==> config.mk <==
export PLATFORM = ihp-sg13g2
export DESIGN_NAME = key_conditioner
export DESIGN_NICKNAME = d
export VERILOG_FILES = /design/src/rtl/key_cond_pkg.sv /design/src/rtl/sync_ff.sv /design/src/rtl/key_conditioner.sv
export SDC_FILE = /design/constraint.sdc
export NUM_CORES = 1
export LEC_CHECK = 0
export BUFFER_PORTS_ARGS = -buffer_cell sg13g2_buf_2
export CAP_MARGIN = 20
export CORE_MARGIN = 20
export CORE_UTILIZATION = 55
export CTS_CLUSTER_SIZE = 6
export DETAILED_ROUTE_END_ITERATION = 6
export HOLD_SLACK_MARGIN = 0.08
export PLACE_DENSITY = 0.72
export SETUP_SLACK_MARGIN = 0.1
export SYNTH_ARGS = -nofsm -noshare
export SYNTH_HDL_FRONTEND = slang
export SYNTH_SLANG_ARGS = --single-unit
==> constraint.sdc <==
create_clock -name clk -period 3.58 [get_ports clk]
set_input_delay 1.074 -clock clk [delete_from_list [all_inputs] [get_ports clk]]
set_output_delay 1.074 -clock clk [all_outputs]
set_load 0.02 [all_outputs]
==> src/rtl/key_cond_pkg.sv <==
// rtl/key_cond_pkg.sv - shared state type and timing helper for the key conditioner
package key_cond_pkg;

    typedef enum logic [2:0] {
        IDLE       = 3'd0,
        PRESS_DB   = 3'd1,
        PRESSED    = 3'd2,
        HELD       = 3'd3,
        RELEASE_DB = 3'd4
    } key_state_t;

    // Converts a duration in milliseconds to a whole number of clk cycles.
    function automatic int ms_to_cycles(input int clkrate, input int ms);
        return (clkrate / 1000) * ms;
    endfunction

endpackage

==> src/rtl/sync_ff.sv <==
// rtl/sync_ff.sv - reset-to-released synchroniser chain for an asynchronous pin
module sync_ff #(
    parameter int STAGES = 2
) (
    input  logic clk,
    input  logic nrst,
    input  logic level,
    output logic synced
);

    if (STAGES < 2) begin : g_bad_stages
        $error("sync_ff: STAGES must be at least 2");
    end

    logic [STAGES-1:0] chain;

    // Shift the pin through the chain; reset to 1 so the key reads as released.
    always_ff @(posedge clk or negedge nrst) begin
        if (!nrst) begin
            chain <= '1;
        end else begin
            chain <= {chain[STAGES-2:0], level};
        end
    end

    assign synced = chain[STAGES-1];

endmodule

==> src/rtl/key_conditioner.sv <==
// rtl/key_conditioner.sv - push-button synchroniser, debouncer and press/release/hold/repeat event generator
module key_conditioner
    import key_cond_pkg::*;
#(
    parameter int CLKRATE    = 25000000,
    parameter int SYNCSTAGES = 2,
    parameter int DBMSEC     = 20,
    parameter int HOLDMSEC   = 1000,
    parameter int REPMSEC    = 200
) (
    input  logic clk,
    input  logic nrst,
    input  logic key_raw,
    output logic key_clean,
    output logic press_pulse,
    output logic release_pulse,
    output logic hold,
    output logic repeat_pulse
);

    localparam int DBCNT   = ms_to_cycles(CLKRATE, DBMSEC);
    localparam int HOLDCNT = ms_to_cycles(CLKRATE, HOLDMSEC);
    localparam int REPCNT  = ms_to_cycles(CLKRATE, REPMSEC);

    localparam int DB_W   = $clog2(DBCNT) + 1;
    localparam int HOLD_W = $clog2(HOLDCNT) + 1;
    localparam int REP_W  = $clog2(REPCNT) + 1;

    localparam logic [DB_W-1:0]   DB_MAX    = DB_W'(DBCNT);
    localparam logic [DB_W-1:0]   DB_ONE    = DB_W'(1);
    localparam logic [HOLD_W-1:0] HOLD_LAST = HOLD_W'(HOLDCNT - 1);
    localparam logic [HOLD_W-1:0] HOLD_ONE  = HOLD_W'(1);
    localparam logic [REP_W-1:0]  REP_LAST  = REP_W'(REPCNT - 1);
    localparam logic [REP_W-1:0]  REP_ONE   = REP_W'(1);

    if (DBCNT < 1) begin : g_bad_db
        $error("key_conditioner: debounce count must be at least 1");
    end
    if (HOLDCNT <= DBCNT) begin : g_bad_hold
        $error("key_conditioner: hold count must exceed debounce count");
    end
    if (REPCNT < 1) begin : g_bad_rep
        $error("key_conditioner: repeat count must be at least 1");
    end

    logic ks;

    sync_ff #(
        .STAGES (SYNCSTAGES)
    ) u_sync (
        .clk    (clk),
        .nrst   (nrst),
        .level  (key_raw),
        .synced (ks)
    );

    key_state_t        state, state_n;
    logic [DB_W-1:0]   dbcnt, dbcnt_n, db_inc;
    logic [HOLD_W-1:0] holdcnt, holdcnt_n, hold_inc;
    logic [REP_W-1:0]  repcnt, repcnt_n, rep_inc;
    logic              from_held, from_held_n;
    logic              key_clean_n, hold_n;
    logic              press_n, release_n, repeat_n;

    // Saturating increments. Hold and repeat counters stop one short of their
    // terminal value so a resume after an aborted release never skips an event;
    // the event then fires on the next steady-low cycle.
    assign db_inc   = (dbcnt == DB_MAX) ? dbcnt : dbcnt + DB_ONE;
    assign hold_inc = (holdcnt == HOLD_LAST) ? holdcnt : holdcnt + HOLD_ONE;
    assign rep_inc  = (repcnt == REP_LAST) ? repcnt : repcnt + REP_ONE;

    // Next-state, counter and output decisions, all driven from ks only.
    always_comb begin
        state_n     = state;
        dbcnt_n     = dbcnt;
        holdcnt_n   = holdcnt;
        repcnt_n    = repcnt;
        from_held_n = from_held;
        key_clean_n = key_clean;
        hold_n      = hold;
        press_n     = 1'b0;
        release_n   = 1'b0;
        repeat_n    = 1'b0;
        case (state)
            IDLE: begin
                if (!ks) begin
                    state_n = PRESS_DB;
                    dbcnt_n = DB_ONE;
                end
            end
            PRESS_DB: begin
                if (ks) begin
                    state_n = IDLE;
                    dbcnt_n = '0;
                end else if (dbcnt == DB_MAX) begin
                    state_n     = PRESSED;
                    dbcnt_n     = '0;
                    holdcnt_n   = '0;
                    key_clean_n = 1'b0;
                    press_n     = 1'b1;
                end else begin
                    dbcnt_n = db_inc;
                end
            end
            PRESSED: begin
                if (ks) begin
                    state_n     = RELEASE_DB;
                    dbcnt_n     = DB_ONE;
                    from_held_n = 1'b0;
                end else if (holdcnt == HOLD_LAST) begin
                    state_n  = HELD;
                    hold_n   = 1'b1;
                    repeat_n = 1'b1;
                    repcnt_n = '0;
                end else begin
                    holdcnt_n = hold_inc;
                end
            end
            HELD: begin
                if (ks) begin
                    state_n     = RELEASE_DB;
                    dbcnt_n     = DB_ONE;
                    from_held_n = 1'b1;
                end else if (repcnt == REP_LAST) begin
                    repeat_n = 1'b1;
                    repcnt_n = '0;
                end else begin
                    repcnt_n = rep_inc;
                end
            end
            RELEASE_DB: begin
                if (!ks) begin
                    // Release aborted: resume where we left off, counting this cycle.
                    dbcnt_n = '0;
                    if (from_held) begin
                        state_n  = HELD;
                        repcnt_n = rep_inc;
                    end else begin
                        state_n   = PRESSED;
                        holdcnt_n = hold_inc;
                    end
                end else if (dbcnt == DB_MAX) begin
                    state_n     = IDLE;
                    dbcnt_n     = '0;
                    holdcnt_n   = '0;
                    repcnt_n    = '0;
                    from_held_n = 1'b0;
                    key_clean_n = 1'b1;
                    hold_n      = 1'b0;
                    release_n   = 1'b1;
                end else begin
                    dbcnt_n = db_inc;
                end
            end
            default: begin
                state_n = IDLE;
                dbcnt_n = '0;
            end
        endcase
    end

    // State, counters and registered outputs; reset forces the released view.
    always_ff @(posedge clk or negedge nrst) begin
        if (!nrst) begin
            state         <= IDLE;
            dbcnt         <= '0;
            holdcnt       <= '0;
            repcnt        <= '0;
            from_held     <= 1'b0;
            key_clean     <= 1'b1;
            hold          <= 1'b0;
            press_pulse   <= 1'b0;
            release_pulse <= 1'b0;
            repeat_pulse  <= 1'b0;
        end else begin
            state         <= state_n;
            dbcnt         <= dbcnt_n;
            holdcnt       <= holdcnt_n;
            repcnt        <= repcnt_n;
            from_held     <= from_held_n;
            key_clean     <= key_clean_n;
            hold          <= hold_n;
            press_pulse   <= press_n;
            release_pulse <= release_n;
            repeat_pulse  <= repeat_n;
        end
    end

endmodule
==> ihp-sg13g2_excerpts/config.mk <==
# Some lines of ihp-sg13g2/config.mk
# The design's config.mk overrides what is set with ?=.
export DONT_USE_CELLS += \
sg13g2_lgcp_1 \
sg13g2_sighold \
sg13g2_slgcp_1 \
sg13g2_dfrbp_2
export MIN_ROUTING_LAYER    ?= Metal2
export MAX_ROUTING_LAYER    ?= Metal5
==> ihp-sg13g2_excerpts/tech.lef <==
# Some lines of ihp-sg13g2/lef/sg13g2_tech.lef
LAYER Metal2
  TYPE ROUTING ;
  DIRECTION VERTICAL ;
  PITCH 0.48 ;
  WIDTH 0.20 ;
END Metal2
LAYER Metal3
  TYPE ROUTING ;
  DIRECTION HORIZONTAL ;
  PITCH 0.42 ;
  WIDTH 0.20 ;
END Metal3
LAYER Metal4
  TYPE ROUTING ;
  DIRECTION VERTICAL ;
  PITCH 0.48 ;
  WIDTH 0.20 ;
END Metal4
LAYER Metal5
  TYPE ROUTING ;
  DIRECTION HORIZONTAL ;
  PITCH 0.42 ;
  WIDTH 0.20 ;
END Metal5
# Some lines of ihp-sg13g2/lef/sg13g2_stdcell.lef
SITE CoreSite
  CLASS CORE ;
  SIZE 0.48 BY 3.78 ;
END CoreSite
==> ihp-sg13g2_excerpts/setRC.tcl <==
# Some lines of ihp-sg13g2/setRC.tcl
# Resistance in kohm and capacitance in pF, per um of wire. Final timing uses extracted values instead.
set_layer_rc -layer Metal2 -resistance 2.53519E-03 -capacitance 1.69121E-04
set_layer_rc -layer Metal3 -resistance 1.54329E-03 -capacitance 1.82832E-04
set_layer_rc -layer Metal4 -resistance 6.31424E-04 -capacitance 1.66454E-04
set_layer_rc -layer Metal5 -resistance 6.84051E-04 -capacitance 8.57431E-05
set_wire_rc -signal -resistance 2.07259E-03 -capacitance 1.73072E-04
set_wire_rc -clock -resistance 2.48603E-03 -capacitance 1.44812E-04
==> ihp-sg13g2_excerpts/cells.lib <==
/* Parts of the Liberty data used for synthesis and timing (excerpt, values as in the source). It
   holds, for a selection of cell families, the type with the most total area after synthesis (run
   1). It also covers part of the worst setup path after synthesis (run 1). Delay tables are given
   for some arcs of that path. Where several tables fit an arc's edges, the slowest sets its delay;
   tables that set no delay on this path are left out. The other tables are samples, cut to their
   first index points. Other cells, attributes and tables are omitted. */
/* ihp-sg13g2/lib/sg13g2_stdcell_typ_1p20V_25C.lib */
library (sg13g2_stdcell_typ_1p20V_25C) {
  delay_model : table_lookup;
  capacitive_load_unit (1,pf);
  leakage_power_unit : "1pW";
  time_unit : "1ns";
  voltage_unit : "1V";
  nom_temperature : 25;
  nom_voltage : 1.2;
  operating_conditions (sg13g2_stdcell_typ_1p20V_25C) {
    process : 1;
    temperature : 25;
    voltage : 1.2;
  }
  power_lut_template (POWER_7x7ds1) {
    variable_1 : input_transition_time;
    variable_2 : total_output_net_capacitance;
  }
  lu_table_template (TIMING_DELAY_7x7ds1) {
    variable_1 : input_net_transition;
    variable_2 : total_output_net_capacitance;
  }
  power_lut_template (passive_POWER_7x1ds1) {
    variable_1 : input_transition_time;
  }
  cell (sg13g2_a21o_1) {
    area : 12.7008;
    cell_leakage_power : 158.296;
    pin (X) {
      direction : "output";
      function : "((A1*A2)+B1)";
      max_capacitance : 0.3;
    }
    pin (A1) {
      direction : "input";
      capacitance : 0.00271758;
      rise_capacitance : 0.00270998;
      fall_capacitance : 0.00272519;
    }
    pin (A2) {
      direction : "input";
      capacitance : 0.00280734;
      rise_capacitance : 0.00285139;
      fall_capacitance : 0.00276328;
    }
    pin (B1) {
      direction : "input";
      capacitance : 0.00263163;
      rise_capacitance : 0.00269596;
      fall_capacitance : 0.00256731;
    }
  }
  cell (sg13g2_a22oi_1) {
    area : 10.8486;
    pin (Y) {
      direction : "output";
      function : "!((A1*A2)+(B1*B2))";
      max_capacitance : 0.3;
      timing () {
        related_pin : "A2";
        timing_sense : negative_unate;
        timing_type : combinational;
        when : "(A1 * B1)";
        cell_rise (TIMING_DELAY_7x7ds1) {
          index_1 ("0.0186, 0.0966, 0.174, 0.3294, 0.6408, 1.263, 2.5074");
          index_2 ("0.001, 0.0234, 0.039, 0.0648, 0.108, 0.18, 0.3");
          values ( \
            "0.0613914, 0.19217, 0.281642, 0.430346, 0.678371, 1.09188, 1.78201", \
            "0.0914372, 0.225951, 0.315976, 0.46448, 0.713476, 1.12657, 1.81727", \
            "0.110246, 0.254308, 0.345001, 0.493732, 0.742196, 1.15669, 1.84546", \
            "0.135567, 0.304329, 0.400462, 0.552075, 0.801306, 1.21529, 1.90483", \
            "0.166234, 0.383976, 0.495571, 0.660718, 0.918833, 1.33579, 2.02576", \
            "0.19977, 0.497113, 0.636707, 0.833165, 1.12242, 1.56313, 2.26241", \
            "0.24372, 0.647254, 0.836079, 1.09066, 1.4424, 1.95054, 2.70573" \
          );
        }
      }
    }
    pin (A1) {
      direction : "input";
      capacitance : 0.00310361;
      rise_capacitance : 0.00308057;
      fall_capacitance : 0.00312665;
    }
    pin (A2) {
      direction : "input";
      capacitance : 0.00309569;
      rise_capacitance : 0.00314706;
      fall_capacitance : 0.00304433;
    }
    pin (B1) {
      direction : "input";
      capacitance : 0.00303787;
      rise_capacitance : 0.00317505;
      fall_capacitance : 0.0029007;
    }
    pin (B2) {
      direction : "input";
      capacitance : 0.00301539;
      rise_capacitance : 0.00307879;
      fall_capacitance : 0.002952;
    }
  }
  cell (sg13g2_and3_1) {
    area : 12.7008;
    pin (X) {
      direction : "output";
      function : "(A*B*C)";
      max_capacitance : 0.3;
      timing () {
        related_pin : "A";
        timing_sense : positive_unate;
        timing_type : combinational;
        cell_rise (TIMING_DELAY_7x7ds1) {
          index_1 ("0.0186, 0.0966, 0.174, 0.3294, 0.6408, 1.263, 2.5074");
          index_2 ("0.001, 0.0234, 0.039, 0.0648, 0.108, 0.18, 0.3");
          values ( \
            "0.0899004, 0.165508, 0.209471, 0.281288, 0.400776, 0.599982, 0.93139", \
            "0.1217, 0.197818, 0.242069, 0.313883, 0.43344, 0.632438, 0.963896", \
            "0.144849, 0.222502, 0.266775, 0.338806, 0.458543, 0.657591, 0.989024", \
            "0.178454, 0.258423, 0.302779, 0.374426, 0.494357, 0.693771, 1.02473", \
            "0.226037, 0.313478, 0.357944, 0.429448, 0.548757, 0.747438, 1.07902", \
            "0.290366, 0.391842, 0.437284, 0.509197, 0.628273, 0.826591, 1.15729", \
            "0.379862, 0.503933, 0.553789, 0.627627, 0.746553, 0.945485, 1.27672" \
          );
        }
      }
    }
    pin (A) {
      direction : "input";
      capacitance : 0.00253572;
      rise_capacitance : 0.0025286;
      fall_capacitance : 0.00254283;
    }
    pin (B) {
      direction : "input";
      capacitance : 0.00251441;
      rise_capacitance : 0.00255653;
      fall_capacitance : 0.00247229;
    }
    pin (C) {
      direction : "input";
      capacitance : 0.00252248;
      rise_capacitance : 0.00257661;
      fall_capacitance : 0.00246835;
    }
  }
  cell (sg13g2_buf_4) {
    area : 14.5152;
    pin (X) {
      direction : "output";
      function : "A";
      max_capacitance : 1.2;
      timing () {
        related_pin : "A";
        timing_sense : positive_unate;
        timing_type : combinational;
        cell_fall (TIMING_DELAY_7x7ds1) {
          index_1 ("0.0186, 0.0966, 0.174, 0.3294, 0.6408, 1.263, 2.5074");
          index_2 ("0.001, 0.0936, 0.156, 0.2592, 0.432, 0.72, 1.2");
          values ( \
            "0.0624446, 0.126646, 0.162059, 0.219971, 0.3164, 0.47678, 0.744084", \
            "0.0998451, 0.165055, 0.200625, 0.258456, 0.354944, 0.515315, 0.782426", \
            "0.124525, 0.191821, 0.227359, 0.285247, 0.381483, 0.541902, 0.809068", \
            "0.159644, 0.231784, 0.267445, 0.325087, 0.421314, 0.581694, 0.848629", \
            "0.206049, 0.287523, 0.324136, 0.381138, 0.476863, 0.636349, 0.903047", \
            "0.260422, 0.356317, 0.393672, 0.451581, 0.546171, 0.704788, 0.970741", \
            "0.316414, 0.433542, 0.476436, 0.536923, 0.632485, 0.792146, 1.05667" \
          );
        }
      }
    }
    pin (A) {
      direction : "input";
      capacitance : 0.00370215;
      rise_capacitance : 0.0038592;
      fall_capacitance : 0.00354511;
    }
  }
  cell (sg13g2_dfrbpq_1) {
    area : 48.9888;
    cell_leakage_power : 510.516;
    pin (Q) {
      direction : "output";
      function : "IQ";
      max_capacitance : 0.3;
    }
    pin (CLK) {
      direction : "input";
      capacitance : 0.00276968;
      rise_capacitance : 0.00296935;
      fall_capacitance : 0.00253673;
      internal_power () {
        rise_power (passive_POWER_7x1ds1) {
          index_1 ("0.0186, 0.0966");
          values ( \
            "0.0110468, 0.0106605" \
          );
        }
      }
    }
    pin (D) {
      direction : "input";
      capacitance : 0.00141962;
      rise_capacitance : 0.00140953;
      fall_capacitance : 0.00142972;
    }
    pin (RESET_B) {
      direction : "input";
      capacitance : 0.00508666;
      rise_capacitance : 0.00509659;
      fall_capacitance : 0.00507838;
    }
    ff (IQ,IQN) {
      clear : "RESET_B'";
      clocked_on : "CLK";
      next_state : "D";
    }
  }
  cell (sg13g2_nand3_1) {
    area : 9.072;
    cell_leakage_power : 87.1848;
    pin (Y) {
      direction : "output";
      function : "!(A*B*C)";
      max_capacitance : 0.3;
    }
    pin (A) {
      direction : "input";
      capacitance : 0.00287977;
      rise_capacitance : 0.00291574;
      fall_capacitance : 0.0028438;
    }
    pin (B) {
      direction : "input";
      capacitance : 0.00300949;
      rise_capacitance : 0.00311491;
      fall_capacitance : 0.00290407;
    }
    pin (C) {
      direction : "input";
      capacitance : 0.00297917;
      rise_capacitance : 0.00310025;
      fall_capacitance : 0.00285809;
    }
  }
  cell (sg13g2_nor2_1) {
    area : 7.2576;
    cell_leakage_power : 82.9235;
    pin (Y) {
      direction : "output";
      function : "!(A+B)";
      max_capacitance : 0.3;
      internal_power () {
        related_pin : "B";
        rise_power (POWER_7x7ds1) {
          index_1 ("0.0186, 0.0966, 0.174");
          index_2 ("0.001, 0.0234, 0.039");
          values ( \
            "0.00214703, 0.00254861, 0.00255102", \
            "0.00206685, 0.00230515, 0.00233929", \
            "0.00221496, 0.00228389, 0.00230219" \
          );
        }
      }
    }
    pin (A) {
      direction : "input";
      capacitance : 0.00304068;
      rise_capacitance : 0.00301218;
      fall_capacitance : 0.00306918;
    }
    pin (B) {
      direction : "input";
      capacitance : 0.00291906;
      rise_capacitance : 0.00299277;
      fall_capacitance : 0.00284534;
    }
  }
  cell (sg13g2_o21ai_1) {
    area : 9.072;
    cell_leakage_power : 126.64;
    pin (Y) {
      direction : "output";
      function : "!((A1+A2)*B1)";
      max_capacitance : 0.3;
    }
    pin (A1) {
      direction : "input";
      capacitance : 0.00337155;
      rise_capacitance : 0.00346418;
      fall_capacitance : 0.00327892;
    }
    pin (A2) {
      direction : "input";
      capacitance : 0.0033406;
      rise_capacitance : 0.00352754;
      fall_capacitance : 0.00315366;
    }
    pin (B1) {
      direction : "input";
      capacitance : 0.00320963;
      rise_capacitance : 0.00329962;
      fall_capacitance : 0.00311964;
    }
  }
}
# Use of the excerpt's cells after synthesis (run 1)
[synth_cell_usage]
columns = ["lib_cell", "count", "total_area_um2"]
rows = [
  ["dfrbpq_1", 81, 3968.1],
  ["nor2_1", 63, 457.2],
  ["o21ai_1", 45, 408.2],
  ["nand3_1", 42, 381.0],
  ["a21o_1", 24, 304.8],
  ["a22oi_1", 11, 119.3],
  ["and3_1", 7, 88.9],
  ["buf_4", 4, 58.1],
  ["other types (25)", 311, 3057.3],
  ["total", 588, 8843.0],
]

# Slew, load and delay along the worst setup path after synthesis (run 1)
# OpenSTA, ideal clock, no wires.
[synth_path_start]
path_type = "flip-flop to flip-flop"
launch_clock_arrival_ns = 0.0000
[synth_arcs]
columns = ["lib_cell", "pins", "edges", "input_transition_ns", "load_pF", "arc_delay_ns", "t_out_ns"]
rows = [
  ["dfrbpq_1", "CLK -> Q", "rise -> rise", 0.0000, 0.0087, 0.1698, 0.1698],
  ["buf_8", "A -> X", "rise -> rise", 0.0467, 0.0205, 0.0772, 0.2469],
  ["nand4_1", "D -> Y", "rise -> fall", 0.0250, 0.0146, 0.1934, 0.4403],
  ["nor4_2", "C -> Y", "fall -> rise", 0.1948, 0.0119, 0.2030, 0.6433],
  ["nand3_1", "C -> Y", "rise -> fall", 0.1756, 0.0036, 0.1172, 0.7605],
  ["buf_4", "A -> X", "fall -> fall", 0.0808, 0.0246, 0.1088, 0.8694],
  ["a22oi_1", "A2 -> Y", "fall -> rise", 0.0354, 0.0087, 0.1132, 0.9825],
  ["buf_8", "A -> X", "rise -> rise", 0.1187, 0.0466, 0.1190, 1.1015],
  ["and3_1", "A -> X", "rise -> rise", 0.0405, 0.0087, 0.1249, 1.2264],
  ["buf_8", "A -> X", "rise -> rise", 0.0540, 0.0190, 0.0801, 1.3065],
  ["a21o_1", "A1 -> X", "rise -> rise", 0.0247, 0.0014, 0.0848, 1.3914],
]
[synth_path_end]
arrival_ns = 1.3914
required_time_ns = 3.4634
path_slack_ns = 2.0720

==> results of run 1 <==
## critical path: stages, from the launching register on
cell and delay, ps:
dfrbpq_1 250, nand4_1 260, nor4_2 240, nand3_1 350
a22oi_1 230, buf_1 200, buf_1 190, buf_1 190
nand4_1 140, a22oi_1 100
## cells by family after synthesis
kind of cell              count (synthesis)  synth area share, %
muxes                                     2               0.4104
buffers and inverters                    86                8.043
DFF                                      81                44.87
AOI/OAI and AO/OA                       113                12.92
xor gates and xnor gates                 23                3.775
and+or+nand+nor                         283                29.98
## state kept, by name (all words and copies together) (netlist names), 2 cells and up
signal        cells
holdcnt          26
u_sync.chain      2
repcnt           24
state             3
dbcnt            20
## cell usage in the layout (no fill, tap or decap), drive strengths merged, types with 7 or more instances in the layout
master	count
nand2	36
nor4	13
nor2b	11
nand3	42
nand4	31
o21ai	45
xor2	13
nor3	15
a21o	24
and2	16
a22oi	11
and4	11
and3	7
xnor2	10
or2	7
inv	62
dfrbpq	81
a21oi	31
buf	56
nand2b	22
nor2	63
## layout make-up
class                           count  area [sq um]  share of cell area, %
Timing Repair Buffer               39         297.6                  3.249
Multi-Input combinational cell    421          4164                  45.46
Inverter                           47         255.8                  2.793
Sequential cell                    81          3968                  43.32
Clock inverter                     15         81.65                 0.8914
Clock buffer                       17         391.9                  4.279
## metal layers
| metal | share of wire [%] | global-route usage [%] | wire (um) |
|---|---|---|---|
| Metal2 | 54 | 17.64 | 7673 |
| Metal3 | 44 | 11.38 | 6204 |
| Metal4 | 2.2 | 0 | 307 |
| Metal5 | 0 | 0 | 0 |
## worst min path at each step
stage	startpoint	endpoint	slack (ps)
finish	u_sync.chain[0]$_DFF_PN1_	u_sync.chain[1]$_DFF_PN1_	190
global route	u_sync.chain[0]$_DFF_PN1_	u_sync.chain[1]$_DFF_PN1_	180
CTS	u_sync.chain[0]$_DFF_PN1_	u_sync.chain[1]$_DFF_PN1_	190
detailed placement	u_sync.chain[0]$_DFF_PN1_	u_sync.chain[1]$_DFF_PN1_	190
global placement	u_sync.chain[0]$_DFF_PN1_	u_sync.chain[1]$_DFF_PN1_	190
floorplan	u_sync.chain[0]$_DFF_PN1_	u_sync.chain[1]$_DFF_PN1_	180
## per-stage QoR
step                      setup WS [ps]  std cells  area, sq um  utilization [%]  hold WS (ps)
after global placement             1459        588         8686            56.88         185.1
after detailed placement           1335        588         8686            56.88         188.7
after CTS                          1320        620         9159            59.98         188.4
after global routing               1080        620         9159            59.98         184.3
after floorplan                    2072        588         8843                -         183.6
final                              1311        620         9159            59.98         190.4
## report_power, final
part           internal (mW)  total [mW]  switching, mW
logic                 0.0102      0.0352         0.0250
clock network          0.350       0.597          0.247
registers               1.23        1.23        0.00438
==> results_dict.tcl, run 1 <==
set metrics [dict create \
    status "complete, but fails checks" \
    violations "fanout limit" \
    drtIter0Drc 172 \
    synth_top_cell_by_area "dfrbpq_1" \
    timing.final.hold_violations 0 \
    reg2reg_depth 9 \
    min_period_over_period_pct 63.38 \
    netlist_area_sq_um 8843 \
    synth_top_area_share_pct 44.87 \
    worstSetupPathType "reg2reg" \
    r2r_end "repcnt[3]$_DFFE_PN0P_" \
    ant_nets 0 \
    std_cell_rows 32 \
    grt_start_max_net_pins 17 \
    syn_area_per_cell_sq_um 15.04 \
    postCtsSetupBuffers 0 \
    tns_ps 0 \
    coreArea_sq_um 15270 \
    power.leakage_nw 416.1 \
    fin_nets 610 \
    cap_viol_max_count 0 \
    cts_root_buffer "buf_4" \
    via_per_inst 6.605 \
    slew-limit-headroom_pct 75.42 \
    wl_um 14180 \
    worst_pin_slew_ps 616.4 \
    die-height_um 166.8 \
    crit_start "holdcnt[19]$_DFFE_PN0P_" \
    min_path_cells 0 \
    yosys-top-cells-count "dfrbpq_1, nor2_1, inv_1" \
    fin_skew_ps 5.581 \
    synthFlopType "dfrbpq_1" \
    cts.hold.buffers_added 0 \
    yosysWarnings 1 \
    syn-num-nets 591 \
    io-pin-count 8 \
    max_freq_mhz 440.7 \
    cts_tree "built" \
    start_util_pct 57.91 \
    antenna-diode-count 0 \
    synth.most_common_cell "dfrbpq_1" \
    rsz0062_at_grt "no" \
    cts-resized-gates 0 \
    fill_cells 820 \
    place.gp.congestion 0.4820 \
    ctsHtreeMaxLevel 4 \
    grt_pass1_vias 4141 \
    synthTopCellsByArea "dfrbpq_1, nor2_1, o21ai_1, nand3_1, nand4_1" \
    drive_above_1_share_pct 5.161 \
    syn_inst 588 \
    worstPathArrival_ps 2480 \
    drc 0 \
    dp_hpwl_um 10770 \
    path_clk_slew_ps 40 \
    synth_seq_cells 81 \
    drv_fanout 1 \
    p_total_mw 1.862 \
    regToRegSetupSlack_ps 1310 \
    start_kind "register" \
    regToRegStartpoint "holdcnt[19]$_DFFE_PN0P_" \
    grt_usage_pct 7.083 \
    cts_buffers 17 \
    vdd_drop_max_mv 2.944 \
    clk_latency_ps 340 \
    grt_pass1_wl_um 23850 \
    layout_min_cycle_time_ps 2269 \
    yosysSeqAreaShare_pct 44.87 \
    grt_overflow 0 \
    cts_sinks 81 \
    yosys.cell_types.count 33 \
    num_vias 4095 \
    hold_class "reg2reg" \
    wire_per_inst_um 22.88 \
    antenna_found_initial 0 \
    endpoint "repcnt[3]$_DFFE_PN0P_" \
    cp_data_required_time_ps 3790 \
    clockBufferDepth 2 \
    fp.dieW_um 166.8 \
    nWellTaps 0 \
    critPathCaptureType "register" \
    dr.pass1.iters 4 \
    setup_viol 0 \
    io_buffers 7 \
    dieArea_sq_um 27820 \
    slew_viol_final 0 \
    worstPathMaxFanout 8 \
    p_per_area_nw_per_um2 203.3 \
    area_growth_pct 3.570 \
]
Power figures use the tool's default switching activity.
==> run 2, diff against run 1 <==
PLACE_DENSITY = 0.75   (was 0.72)
clock period = 2.05 ns   (was 3.58 ns; I/O delays follow)
==> results_dict.tcl, run 2 (synthesis gave the netlist of run 1 again) <==
set metrics [dict create \
    drv_fanout 1 \
    ant_nets 0 \
    fin_nets 626 \
    dp_hpwl_um 10460 \
    p_per_area_nw_per_um2 351.7 \
    cts_tree "built" \
    grt_pass1_wl_um 23410 \
    io-pin-count 8 \
    largest_reg_flops 26 \
    area_growth_pct 4.945 \
    dr.pass1.iters 4 \
    crit_start "dbcnt[0]$_DFFE_PN0P_" \
    antenna_found_initial 0 \
    route.metal3.wl_um 6111 \
    clk_latency_ps 350 \
    fp.dieW_um 166.8 \
    path_clk_slew_ps 40 \
    slew_viol_final 0 \
    grt_overflow 0 \
    cts_sinks 81 \
    coreArea_sq_um 15270 \
    drc 0 \
    r2r_end "repcnt[22]$_DFFE_PN0P_" \
    worstPathArrival_ps 1990 \
    violations "fanout limit" \
    fin_skew_ps 6.585 \
    grt_usage_pct 6.985 \
    fin_area_sq_um 9281 \
    wl_metal2_um 7682 \
    path_cells "nor4_1 -> nand4_1 -> nand3b_1 -> a22oi_1 -> buf_2 -> buf_1 -> buf_1 -> and3_1 -> a21o_1" \
    endpoint "repcnt[22]$_DFFE_PN0P_" \
    min_path_cells 0 \
    via_per_inst 6.585 \
    dieArea_sq_um 27820 \
    rsz0062_at_grt "no" \
    wl_um 14200 \
    start_util_pct 57.91 \
    regToRegStartpoint "dbcnt[0]$_DFFE_PN0P_" \
    place_area_sq_um 8767 \
    layout_min_cycle_time_ps 1762 \
    start_kind "register" \
    setup_viol 0 \
    top_register "holdcnt" \
    timing.final.hold_violations 0 \
    tns_ps 0 \
    max_freq_mhz 567.6 \
    slew-limit-headroom_pct 82.61 \
    std_cell_rows 32 \
    top_layer "Metal4" \
    power.leakage_nw 411.0 \
    cts_buffers 17 \
    critPathCaptureType "register" \
    cts_root_buffer "buf_4" \
    worstSetupPathType "reg2reg" \
    die-height_um 166.8 \
    wire_per_inst_um 22.32 \
    hold_class "reg2reg" \
    final_cell_mix "dfrbpq_1, nor2_1, inv_1, o21ai_1, buf_1" \
    drtIter0Drc 230 \
    place.gp.congestion 0.4771 \
    antenna-diode-count 0 \
    top_regs "holdcnt: 26 flops, repcnt: 24 flops, dbcnt: 20 flops" \
    dr_wl_metal4_um 401 \
    min_period_over_period_pct 85.95 \
    grt_pass1_vias 4063 \
    nWellTaps 0 \
    cts.hold.buffers_added 0 \
    crit_slowest_cell "nor4_1" \
    cap_viol_max_count 0 \
    cp_data_required_time_ps 2280 \
    ctsHtreeMaxLevel 4 \
    worstPathMaxFanout 8 \
    drive_above_1_share_pct 5.503 \
    path_common_cell "buf_1" \
    reg2reg_depth 9 \
    status "complete, but fails checks" \
    vdd_drop_max_mv 4.789 \
    worst_pin_slew_ps 436.2 \
    regToRegSetupSlack_ps 290 \
    io_buffers 7 \
    num_vias 4188 \
    clockBufferDepth 2 \
    layout_commonest_cell "dfrbpq_1" \
    grt_start_max_net_pins 17 \
    cpPeakStageDelay_ps 270 \
]
[run 2: changes by cell type in the layout (fill, tap and decap cells not counted)]
cell | before | now
buf_2 | 8 | 11
buf_1 | 31 | 44
[run 2: power by group]
part	internal (mW)	switching (mW)
logic	0.0181	0.0456
clock network	0.611	0.441
registers	2.14	0.00670
[run 2: worst min-delay path by stage]
stage	from	to	slack [ps]
floorplan	u_sync.chain[0]$_DFF_PN1_	u_sync.chain[1]$_DFF_PN1_	180
global placement	u_sync.chain[0]$_DFF_PN1_	u_sync.chain[1]$_DFF_PN1_	190
detailed placement	u_sync.chain[0]$_DFF_PN1_	u_sync.chain[1]$_DFF_PN1_	190
CTS	u_sync.chain[0]$_DFF_PN1_	u_sync.chain[1]$_DFF_PN1_	200
global route	u_sync.chain[0]$_DFF_PN1_	u_sync.chain[1]$_DFF_PN1_	200
finish	u_sync.chain[0]$_DFF_PN1_	u_sync.chain[1]$_DFF_PN1_	190
[run 2: area by class of cell]
class | count | area, sq um
multi-input combinational | 421 | 4164
inverter | 47 | 255.8
clock inverter | 15 | 81.65
fill | 806 | 5989
timing repair buffer | 55 | 419.1
clock buffer | 17 | 391.9
sequential | 81 | 3968
[run 2: worst max-delay path: cells and delay by family, from the launching register on]
family / cells / cell delay (ps)
buf+inv: 3 / 310
flops: 1 / 230
simple gates: 4 / 840
compound gates: 2 / 250
[run 2: what timing repair did]
item                                    in CTS  in global routing
endpoints found under the hold margin        0                  0
endpoints found under the setup margin       0                 18
resized for setup                            0                  0
setup buffers                                0                  5
[run 2: through the flow]
stage	power [mW]	hold WS [ps]	setup slack, ps	util [%]	cells
2_1_floorplan	2.203	183.6	542.0	-	588
3_3_place_gp	2.233	185.9	288.1	57.41	599
3_5_place_dp	2.236	186.2	199.7	57.41	599
4_1_cts	3.284	196.0	164.8	60.52	631
5_1_grt	3.351	196.7	146.1	60.78	636
6_report	3.264	194.4	288.1	60.78	636
[run 2: layer usage]
layer	up-vias	GRT usage (%)
Metal5	-	0
Metal3	93	10.73
Metal2	1919	18.01
Metal1	2176	-
Metal4	0	0.03225
==> run 3, diff against run 2 <==
PLACE_DENSITY = 0.76   (was 0.75)
==> results_dict.tcl, run 3 (synthesis gave the netlist of run 1 again) <==
set metrics [dict create \
    dr.pass1.iters 4 \
    vdd_drop_max_mv 5.369 \
    route.metal3.wl_um 5749 \
    via_per_inst 6.578 \
    wire_per_inst_um 22.23 \
    num_vias 4131 \
    final_core_util_pct 60.71 \
    clockBufferDepth 2 \
    final_cell_mix "dfrbpq_1, nor2_1, inv_1, o21ai_1, nand3_1" \
    critPathCaptureType "register" \
    layout_min_cycle_time_ps 1766 \
    worstSetupPathType "reg2reg" \
    nWellTaps 0 \
    tns_ps 0 \
    start_util_pct 57.91 \
    grt_start_max_net_pins 17 \
    dpl_worst_slack_ps 232.1 \
    fin_nets 618 \
    wl_metal2_um 7792 \
    timing.final.hold_violations 0 \
    io_buffers 7 \
    ant_nets 0 \
    rsz0062_at_grt "no" \
    top_register "holdcnt" \
    dr_wl_metal4_um 416 \
    ctsHtreeMaxLevel 4 \
    slew-limit-headroom_pct 82.34 \
    grt_pass1_wl_um 23640 \
    hold_class "reg2reg" \
    cts_sinks 81 \
    metal3_usage_pct 10.32 \
    metal2_usage_pct 18.41 \
    std_cell_rows 32 \
    dieArea_sq_um 27820 \
    drv_fanout 1 \
    grt_overflow 0 \
    path_common_cell "buf_1" \
    antenna-diode-count 0 \
    setup_viol 0 \
    hold_slack_ps 200.2 \
    power_switching_mw 0.4805 \
    path_clk_slew_ps 40 \
    fill_cells 833 \
    cts_root_buffer "buf_4" \
    dp_hpwl_um 10440 \
    worstPathMaxFanout 8 \
    grt_pass1_vias 4010 \
    path_cells "nand4_1 -> buf_4 -> nor4_2 -> nand3_1 -> a22oi_1 -> buf_8 -> buf_1 -> buf_1 -> nor2b_1 -> o21ai_1" \
    cts_tree "built" \
    wl_um 13960 \
    antenna_found_initial 0 \
    power.leakage_nw 407.2 \
    top_regs "holdcnt: 26 flops, repcnt: 24 flops, dbcnt: 20 flops" \
    cpPeakStageDelay_ps 260 \
    fin_skew_ps 4.256 \
    place.gp.congestion 0.4768 \
    drive_above_1_share_pct 5.892 \
    io-pin-count 8 \
    busiest_layer "Metal2" \
    internal_power_mw 2.772 \
    crit_slowest_cell "dfrbpq_1" \
    cts.hold.buffers_added 0 \
    pwr-share-seq_pct 66.1 \
    slew_viol_final 0 \
    status "complete, but fails checks" \
    power_frac_comb_pct 2.0 \
    start_kind "register" \
    violations "fanout limit" \
    clockPowerShare_pct 31.9 \
    switching_share_pct 14.77 \
    cap_viol_max_count 0 \
    reg2reg_depth 10 \
    area_growth_pct 4.822 \
    metal4_usage_pct 0 \
    min_period_over_period_pct 86.13 \
    largest_reg_flops 26 \
    drc 0 \
    grt_usage_pct 6.950 \
    cp_data_required_time_ps 2260 \
    worst_pin_slew_ps 442.8 \
    clk_latency_ps 330 \
    coreArea_sq_um 15270 \
    fp.dieW_um 166.8 \
    min_path_cells 0 \
    drtIter0Drc 257 \
    worstPathArrival_ps 1980 \
    worst_slack_ps 284.3 \
    layout_commonest_cell "dfrbpq_1" \
    max_freq_mhz 566.4 \
    p_per_area_nw_per_um2 350.9 \
    die-height_um 166.8 \
    cts_buffers 17 \
    regToRegSetupSlack_ps 280 \
]
run 3: cell count changes in the layout (fill, tap and decap cells not counted), sizes merged:
cell,previous run,this run
buf,72,64
run 3: cell type report:
| cell class | instances | area [sq um] | share of cell area (%) |
|---|---|---|---|
| sequential | 81 | 3968 | 42.81 |
| multi-input combinational | 421 | 4175 | 45.04 |
| inverter | 47 | 255.8 | 2.760 |
| timing repair buffer | 47 | 397.4 | 4.287 |
| clock inverter | 15 | 81.65 | 0.8808 |
| clock buffer | 17 | 391.9 | 4.228 |
run 3: power groups by stage:
stage                     Combinational (mW)  Sequential [mW]  Clock, mW
final                                 0.0656             2.15       1.04
after global routing                  0.0732             2.15       1.13
after CTS                             0.0654             2.15       1.06
after detailed placement              0.0651             2.17          0
after global placement                0.0632             2.17          0
after floorplan                       0.0359             2.17          0
run 3: worst max-delay path, delay by kind of cell, from the launching register on:
family / cells / cell delay, ps
AOI/OAI and AO/OA: 2 / 220
buffers and inverters: 4 / 550
DFF: 1 / 260
and+or+nand+nor: 4 / 610
run 3: path summary, 6_finish.rpt:
check	startpoint	end
setup / recovery	holdcnt[19]$_DFFE_PN0P_	repcnt[1]$_DFFE_PN0P_
hold reg to reg	u_sync.chain[0]$_DFF_PN1_	u_sync.chain[1]$_DFF_PN1_
max in group asynchronous	nrst	holdcnt[19]$_DFFE_PN0P_
setup reg to reg	holdcnt[19]$_DFFE_PN0P_	repcnt[1]$_DFFE_PN0P_
hold / removal	u_sync.chain[0]$_DFF_PN1_	u_sync.chain[1]$_DFF_PN1_
min in group asynchronous	nrst	repcnt[14]$_DFFE_PN0P_
run 3: per-stage QoR:
stage               instances  power (mW)  instance area (sq um)
floorplan                 588       2.203                   8843
global placement          595       2.234                   8771
detailed placement        595       2.237                   8771
CTS                       627       3.276                   9244
global route              628       3.347                   9270
finish                    628       3.253                   9270
run 3: metal layers:
| metal | vias up | share of wire [%] |
|---|---|---|
| Metal3 | 90 | 41 |
| Metal1 | 2162 | - |
| Metal4 | 0 | 3.0 |
| Metal5 | - | 0 |
| Metal2 | 1879 | 56 |
run 3: what timing repair did:
action,in CTS,in global routing
setup endpoints to repair,0,4
gates resized for setup,0,1
setup buffers,0,1
